<file path="config.mk">
export PLATFORM = asap7
export DESIGN_NAME = pulse_div_ctrl
export DESIGN_NICKNAME = d
export VERILOG_FILES = /design/src/rtl/pulse_div_ctrl.sv
export SDC_FILE = /design/constraint.sdc
export NUM_CORES = 1
export LEC_CHECK = 0
export BUFFER_PORTS_ARGS = -buffer_cell BUFx4_ASAP7_75t_R
export CAP_MARGIN = 20
export CORE_MARGIN = 1.5
export CORE_UTILIZATION = 30
export CORNER = WC
export DETAILED_ROUTE_END_ITERATION = 8
export MAX_ROUTING_LAYER = M5
export SYNTH_ARGS = -nofsm -noshare
export SYNTH_HDL_FRONTEND = slang
export SYNTH_SLANG_ARGS = --single-unit
</file>
<file path="constraint.sdc">
# times in ps, capacitances in fF
create_clock -name CLK_50M -period 410 [get_ports CLK_50M]
set_clock_uncertainty 15 [all_clocks]
set_input_delay 41 -clock CLK_50M [delete_from_list [all_inputs] [get_ports CLK_50M]]
set_output_delay 41 -clock CLK_50M [all_outputs]
set_load 3 [all_outputs]
</file>
<file path="src/rtl/pulse_div_ctrl.sv">
// pulse_div_ctrl: divides qualified input events by DIV_N into Z pulses, in bursts of BURST_LEN
module pulse_div_ctrl #(
   parameter int DIV_W = 4,
   parameter int CNT_W = 8
) (
   input  logic             CLK_50M,
   input  logic             RST,
   input  logic             START,
   input  logic             STOP,
   input  logic             ACK,
   input  logic [DIV_W-1:0] DIV_N,
   input  logic [CNT_W-1:0] BURST_LEN,
   input  logic             X,
   output logic             Z,
   output logic             BUSY,
   output logic             DONE,
   output logic             ERR,
   output logic [CNT_W-1:0] Z_CNT
);
   typedef enum logic [1:0] {S_IDLE = 2'd0, S_RUN = 2'd1, S_DONE = 2'd2} state_t;
   state_t state_q, state_d;
   logic [DIV_W-1:0] phase_q, phase_d, div_q, div_d;
   logic [CNT_W-1:0] burst_q, burst_d, z_cnt_q, z_cnt_d, z_cnt_inc;
   logic z_q, z_d, err_q, err_d;
   logic accept, hit, last;
   assign accept = (state_q == S_IDLE) && START && (DIV_N != '0);
   assign hit = (state_q == S_RUN) && X && !STOP && (phase_q == div_q - DIV_W'(1));
   assign z_cnt_inc = z_cnt_q + CNT_W'(1);
   assign last = hit && (burst_q != '0) && (z_cnt_inc == burst_q);
   // state register plus datapath flops, all cleared by synchronous reset
   always_ff @(posedge CLK_50M) begin
      if (RST) begin
         state_q <= S_IDLE;
         phase_q <= '0;
         div_q   <= '0;
         burst_q <= '0;
         z_cnt_q <= '0;
         z_q     <= 1'b0;
         err_q   <= 1'b0;
      end else begin
         state_q <= state_d;
         phase_q <= phase_d;
         div_q   <= div_d;
         burst_q <= burst_d;
         z_cnt_q <= z_cnt_d;
         z_q     <= z_d;
         err_q   <= err_d;
      end
   end
   // next state; STOP beats a final hit, unused encodings fall back to IDLE
   always_comb begin
      state_d = S_IDLE;
      case (state_q)
         S_IDLE:  state_d = accept ? S_RUN : S_IDLE;
         S_RUN:   state_d = STOP ? S_IDLE : (last ? S_DONE : S_RUN);
         S_DONE:  state_d = ACK ? S_IDLE : S_DONE;
         default: state_d = S_IDLE;
      endcase
   end
   // datapath: latch ratio/length on accept, advance phase on X, count Z events
   always_comb begin
      div_d   = accept ? DIV_N : div_q;
      burst_d = accept ? BURST_LEN : burst_q;
      phase_d = (accept || hit || (state_q == S_RUN && STOP)) ? '0 :
                (state_q == S_RUN && X) ? phase_q + DIV_W'(1) : phase_q;
      z_cnt_d = accept ? '0 : hit ? z_cnt_inc : z_cnt_q;
      z_d     = hit;
      err_d   = (state_q == S_IDLE) && START && (DIV_N == '0);
   end
   // outputs: status decoded from state, pulses and count straight from flops
   always_comb begin
      BUSY  = state_q == S_RUN;
      DONE  = state_q == S_DONE;
      Z     = z_q;
      ERR   = err_q;
      Z_CNT = z_cnt_q;
   end
endmodule

</file>
# Yosys cells after proc, flatten, opt, wreduce, memory -nomap -nowiden
# Index checks and enable logic that the tools add are counted.
# word_totals
ff_bits	28
input_bits	18
out_inout_bits	12
word_cells	37
# op_classes
addsub	3
n_eq_ne	4
muxes	5
n_reduce_logical	18
# ops
op	n
$logic_and A1 B1 Y1	9
$add A8 B1 Y8 const B	1
$eq A8 B8 Y1	1
$reduce_bool A8 Y1	1
$mux W2	3
$pmux W2 S3	1
$add A4 B1 Y4 const B	1
$eq A4 B4 Y1	1
$logic_not A4 Y1	1
$reduce_bool A4 Y1	1
$reduce_or A2 Y1	2
$sub A4 B1 Y4 const B	1
$eq A2 B1 Y1 const B	1
$eq A2 B2 Y1 const B	1
$logic_not A2 Y1	1
$logic_or A1 B1 Y1	2
$logic_not A1 Y1	1
$mux W1	1

# Logic depth before layout (Yosys ltp)
# Gate-level depths: netlist of the first run.
# depth
ltp_word	9
mapped_depth	8
mapped_depth_nobuf	5

# Worst setup path after synthesis of the first run
# No wires, ideal clock.
# synth_path
path_type	register -> register
from	register z_cnt_q[1], in the netlist Z_CNT[1]
to	register state_q[0]
setup_time_ps	7.9
arrival_ps	443.6
required_ps	387.1
setup_slack_ps	-56.5
stages_incl_launch_ff	9
n_path_buf	3
synth_period_minus_slack_ps	466.5
path_cell_list	DFFHQNx1 BUFx6f OR5x1 BUFx6f OR3x1 XNOR2x1 OR4x1 OA211x2 BUFx6f
# synth_between
elab_chain_len	6
# synth_rtl
item	line_no	text
start: declaration	23	logic [CNT_W-1:0] burst_q, burst_d, z_cnt_q, z_cnt_d, z_cnt_inc;
start signal: assignment	45	z_cnt_q <= z_cnt_d;
$add A8 B1 Y8	28	assign z_cnt_inc = z_cnt_q + CNT_W'(1);
$eq A8 B8 Y1	29	assign last = hit && (burst_q != '0) && (z_cnt_inc == burst_q);
$logic_and A1 B1 Y1	29	
$mux W2 (2 in a row)	55	S_RUN: state_d = STOP ? S_IDLE : (last ? S_DONE : S_RUN);
$pmux W2 S3	53	case (state_q)
end signal: assignment	41	state_q <= state_d;
end: declaration	21	state_t state_q, state_d;
# No other way between the ends.
# A chain may end at the register's enable or synchronous reset.

# Final worst setup path of the first run
# layout_path
from	register z_cnt_q[0], in the netlist Z_CNT[0]
to	register state_q[0]
# Same word-level chain as after synthesis.

==> results of run 1 <==
cell type report:
class                           count  share of cell area, %
Multi-Input combinational cell    119                   41.8
Sequential cell                    28                   24.0
Timing Repair Buffer               93                   24.0
Tap cell                           66                   5.67
Inverter                           28                   3.69
Clock buffer                        3                  0.644
Clock inverter                      1                  0.215
kinds of logic after synthesis:
kind of cell / after synthesis / synth area share, %
AOI/OAI and AO/OA: 49 / 24.3
xor gates and xnor gates: 15 / 9.61
buffers and inverters: 51 / 12.4
DFF: 28 / 32.2
and+or+nand+nor: 55 / 21.5
power by group:
part	switching [mW]	internal, mW	leakage (nW)
Sequential	0.00256	0.0665	73.9
Combinational	0.0134	0.0190	384
Clock	0.0203	0.00691	3.89
Total	0.0363	0.0925	462
state kept, by name, summed over array words and instances, names as in the netlist:
register,count
state_q,2
div_q,4
burst_q,8
ERR,1
Z_CNT,8
phase_q,4
Z,1
critical path, stage by stage, from the launching register on:
cell and delay (ps):
DFFHQNx1 106, BUFx3 39, OR3x1 59, XNOR2x2 48, OA21x2 36, OR5x1 80
OA211x2 53
per-stage QoR:
stage / TNS, ps / hold WS [ps] / utilization (%) / total power [mW] / setup slack (ps)
floorplan: -72.7 / 36.2 / - / 0.0941 / -44.8
global placement: -28.9 / 77.1 / 38.1 / 0.0991 / -18.9
detailed placement: -32.3 / 77.1 / 38.1 / 0.0993 / -16.7
CTS: -62.1 / 0.591 / 40.6 / 0.127 / -23.3
global route: -121 / 0.00418 / 41.8 / 0.133 / -33.9
finish: -57.3 / 2.39 / 41.8 / 0.129 / -22.6
placed cells by master (no fill, tap or decap), drive strengths merged, types with 8 or more instances in the layout:
master,instances
BUF,96
INV,29
DFFHQN,28
OA211,14
NAND2,13
OR3,9
OR4,8
AO21,8
XNOR2,8
how the worst max path moves through the flow:
stage,from,end,slack [ps]
2_1_floorplan,Z_CNT[0],state_q[0],-45
3_3_place_gp,Z_CNT[3],state_q[1],-19
3_5_place_dp,Z_CNT[3],state_q[1],-17
4_1_cts,Z_CNT[1],state_q[1],-23
5_1_grt,Z_CNT[2],state_q[1],-34
6_report,Z_CNT[0],state_q[0],-23
metal layers:
layer	track usage, %	vias to the layer above	routed length [um]
M3	7.94	93	239
M1	-	812	-
M2	10.2	1007	227
M5	1.04	0	15
M7	-	-	0
M4	1.22	17	33
M6	-	0	0
what timing repair did:
item,4_1_cts,5_1_grt
endpoints found under the hold margin,16,3
setup buffers,4,6
endpoints found under the setup margin,6,13
pin swaps,9,13
hold buffers,18,3
gates resized for setup,5,6
==> results.py, run 1 <==
metrics = {
    "run_status": {
        "status": "finished with violations",
        "violations": "negative setup slack",
    },
    "grt": {
        "grt_pass1_wl_um": 831,
        "grt_pass1_vias": 1787,
        "gr-usage-all-layers_pct": 5.47,
        "grt_max_degree": 19,
        "grt.overflow.total": 0,
    },
    "clocking": {
        "cts.path.max_buffers": 2,
        "clk_pin_slew_ps": 79,
        "htreeDepth": 1,
        "insertion_delay_ps": 81,
        "numCtsBuffers": 3,
        "cts_tree": "built",
        "root_buffer": "BUFx2",
        "cts_sinks": 28,
    },
    "setup_path": {
        "worstPathMaxFanout": 3,
        "worstSetupPathType": "reg2reg",
        "cp.required_ps": 480,
        "arrival_ps": 502,
        "critPathCaptureType": "register",
        "r2r-end": "state_q[0]",
        "r2r_cells": 6,
        "r2r_slack_ps": -23,
        "worstSetupStartpointType": "register",
        "r2r_start": "Z_CNT[0]",
    },
    "sta": {
        "rsz0062_at_grt": "yes",
        "setup_viol": 3,
        "min_period_over_period_pct": 106,
        "period_needed_ps": 433,
        "tightest_slew_ps": 88.4,
        "hold_viol_final": 0,
        "relSlewSlack_pct": 72.4,
        "clock.fmax_ghz": 2.31,
        "postLayoutSetupSlackWorst_ps": -22.6,
        "drv_slew": 0,
    },
    "yosys": {
        "netlist_top_cells_area": "DFFHQNx1 (32%), OA211x2 (6.4%), BUFx2 (5.5%)",
        "ys.flop_type": "DFFHQNx1",
        "ys_seq_area_share_pct": 32.2,
        "netlist_top_cells_count": "DFFHQNx1 (28), INVx1 (28), BUFx2 (19)",
        "synthesis.area_sq_um": 25.3,
        "synth.distinct_cells": 28,
        "synth_area_per_cell_sq_um": 0.128,
        "async_flop_share_pct": 0,
        "yosysTopAreaCellShare_pct": 32.2,
        "yosys_register_bits": 28,
        "synth.net_count": 216,
        "yosysTopAreaCell": "DFFHQNx1",
        "netlist_instances": 198,
        "ys_warn_count": 1,
    },
    "final_layout": {
        "antenna_cells": 0,
        "design_area_sq_um": 34.0,
        "drive_above_1_share_pct": 55.5,
        "nets": 291,
        "instances_no_fill": 338,
        "fillers": 411,
        "seqCellArea_sq_um": 8.16,
        "multiInputGateArea_sq_um": 14.2,
        "syn_to_final_growth_pct": 34.1,
    },
    "floorplan": {
        "ioPinCount": 30,
        "start_util_pct": 31.1,
        "coreArea_sq_um": 81.3,
        "die_w_um": 12.2,
        "rows": 33,
        "dieArea_sq_um": 149,
        "die-height_um": 12.2,
    },
    "drt": {
        "vias": 1929,
        "post_drt_wl_per_cell_um": 1.53,
        "drt_wl_total_um": 516,
        "drtPass1Iterations": 3,
        "via_per_inst": 5.71,
        "drt_iter0_markers": 24,
        "ant_nets": 0,
        "drc": 0,
    },
    "worst_hold_path": {
        "min_path_cells": 4,
        "hold_class": "in2reg",
        "holdPathEnd": "Z_CNT[0]",
        "min_from": "RST",
    },
    "power": {
        "peakVddDrop_mv": 1.20,
        "p_per_area_nw_per_um2": 3800,
        "p_leak_nw": 462,
    },
    "placement": {
        "place_congestion": 0.545,
        "place_area_sq_um": 31.0,
        "dp_hpwl_um": 405,
        "numPortBuffers": 29,
        "dp.cells": 303,
    },
    "job": {
        "drv_cap": 0,
    },
}
No activity file was read; power rests on OpenSTA's default activity.
==> inputs of run 2 (changes only) <==
--- a/config.mk
+++ b/config.mk
@@ -7,11 +7,14 @@
 export LEC_CHECK = 0
 export BUFFER_PORTS_ARGS = -buffer_cell BUFx4_ASAP7_75t_R
 export CAP_MARGIN = 20
+export CELL_PAD_IN_SITES_DETAIL_PLACEMENT = 1
+export CELL_PAD_IN_SITES_GLOBAL_PLACEMENT = 2
 export CORE_MARGIN = 1.5
 export CORE_UTILIZATION = 30
 export CORNER = WC
 export DETAILED_ROUTE_END_ITERATION = 8
 export MAX_ROUTING_LAYER = M5
+export PLACE_DENSITY_LB_ADDON = 0.1
 export SYNTH_ARGS = -nofsm -noshare
 export SYNTH_HDL_FRONTEND = slang
 export SYNTH_SLANG_ARGS = --single-unit
==> results.py, run 2 (synthesis results as in run 1) <==
metrics = {
    "run_status": {
        "status": "finished with violations",
        "violations": "negative setup slack",
    },
    "worst_hold_path": {
        "holdPathEnd": "phase_q[1]",
        "min_path_cells": 4,
        "hold_class": "in2reg",
        "min_from": "STOP",
    },
    "grt": {
        "grt_pass1_vias": 1984,
        "grt_max_degree": 19,
        "grt.overflow.total": 0,
        "gr-usage-all-layers_pct": 6.15,
        "grt_pass1_wl_um": 928,
    },
    "clocking": {
        "htreeDepth": 1,
        "cts_tree": "built",
        "cts_sinks": 28,
        "numCtsBuffers": 3,
        "insertion_delay_ps": 82,
        "clk_pin_slew_ps": 81,
        "root_buffer": "BUFx2",
        "cts.path.max_buffers": 2,
    },
    "floorplan": {
        "rows": 33,
        "die-height_um": 12.2,
        "coreArea_sq_um": 81.3,
        "dieArea_sq_um": 149,
        "die_w_um": 12.2,
        "ioPinCount": 30,
        "start_util_pct": 31.1,
    },
    "sta": {
        "clock.fmax_ghz": 2.36,
        "hold_viol_final": 0,
        "postLayoutSetupSlackWorst_ps": -13.5,
        "tightest_slew_ps": 87.8,
        "hold_ws_ps": 1.09,
        "drv_slew": 0,
        "relSlewSlack_pct": 72.5,
        "setup_viol": 10,
        "min_period_over_period_pct": 103,
        "period_needed_ps": 424,
        "rsz0062_at_grt": "yes",
    },
    "power": {
        "total_power_mw": 0.130,
        "p_leak_nw": 455,
        "p_per_area_nw_per_um2": 3830,
        "peakVddDrop_mv": 1.41,
    },
    "setup_path": {
        "max_stage_delay_ps": 107,
        "cp_num_buf_inv": 1,
        "r2r_start": "Z_CNT[0]",
        "r2r_slack_ps": -14,
        "crit_chain": "BUFx3 > OR4x1 > XNOR2x2 > AO21x1 > OR5x1 > OA211x2",
        "cp.required_ps": 490,
        "worstPathMaxFanout": 3,
        "cp_top_family": "simple AND/OR/NAND/NOR gates",
        "arrival_ps": 503,
        "critPathCaptureType": "register",
        "worstSetupPathType": "reg2reg",
        "worstSetupStartpointType": "register",
        "crit_path_top_delay_cell": "DFFHQNx1",
        "r2r-end": "state_q[0]",
        "r2r_cells": 6,
    },
    "final_layout": {
        "antenna_cells": 0,
        "final_core_util_pct": 41.6,
        "final_cell_mix": "BUFx2 (53), BUFx4 (29), DFFHQNx1 (28)",
        "nets": 291,
        "final_common_cell": "BUFx2",
        "drive_above_1_share_pct": 55.1,
        "syn_to_final_growth_pct": 33.5,
    },
    "drt": {
        "via_per_inst": 5.74,
        "wl_m3_um": 276,
        "wl_m4_um": 25,
        "drc": 0,
        "post_drt_wl_per_cell_um": 1.67,
        "ant_nets": 0,
        "drt_wl_total_um": 566,
        "drt_iter0_markers": 40,
        "wl_m2_um": 248,
        "drtPass1Iterations": 2,
        "vias": 1941,
    },
    "placement": {
        "numPortBuffers": 29,
        "dp_slack_ps": -19.9,
        "dp_hpwl_um": 457,
        "place_congestion": 0.556,
    },
    "job": {
        "drv_cap": 0,
    },
}
run 2: worst max-delay path by stage:
stage,endpoint,depth (start not counted),slack [ps],from
floorplan,state_q[0],8,-45,Z_CNT[0]
global placement,state_q[0],6,-13,Z_CNT[1]
detailed placement,state_q[0],6,-20,Z_CNT[1]
finish,state_q[0],6,-14,Z_CNT[0]
global route,Z_CNT[1],7,-26,div_q[1]
CTS,Z_CNT[1],7,-17,div_q[3]
run 2: layer usage:
metal / GRT usage, % / share of wire [%] / vias up
M1: - / - / 814
M2: 10.6 / 44 / 1058
M3: 9.77 / 49 / 51
M4: 1.49 / 4.4 / 18
M5: 0.931 / 2.8 / 0
M6: - / 0 / 0
M7: - / 0 / -
run 2: layout make-up:
cell class              count  area (sq um)
clock buffers               3         0.219
multi-input cells         119          14.2
clock inverters             1        0.0729
repair buffers             93          8.00
fillers                   534          47.5
inverters                  28          1.25
flip-flops and latches     28          8.16
well taps                  66          1.92
run 2: timing repair:
action	in CTS	in global routing
endpoints found under the setup margin	15	21
hold endpoints to repair	16	0
setup buffers	11	3
resized for setup	3	4
gates cloned	0	0
pin swaps	12	6
hold buffers	21	0
run 2: per-stage QoR:
step	instances	area, sq um	TNS (ps)
final	338	33.8	-60.7
after global routing	338	33.8	-246
after CTS	335	33.5	-104
after detailed placement	299	30.6	-79.4
after global placement	299	30.6	-26.8
after floorplan	198	25.5	-72.7
run 2: report_power, final:
part	internal, mW	switching [mW]	total [mW]
combinational	0.0186	0.0133	0.0322
sequential	0.0666	0.00252	0.0692
clock	0.00694	0.0213	0.0283
run 2: worst reg2reg max path, delay by kind of cell, from the launching register on:
family                    cells  stage delay, ps
xor gates and xnor gates      1              43
DFF                           1             107
buffers and inverters         1              41
AOI/OAI and AO/OA             2              85
and+or+nand+nor               2             146
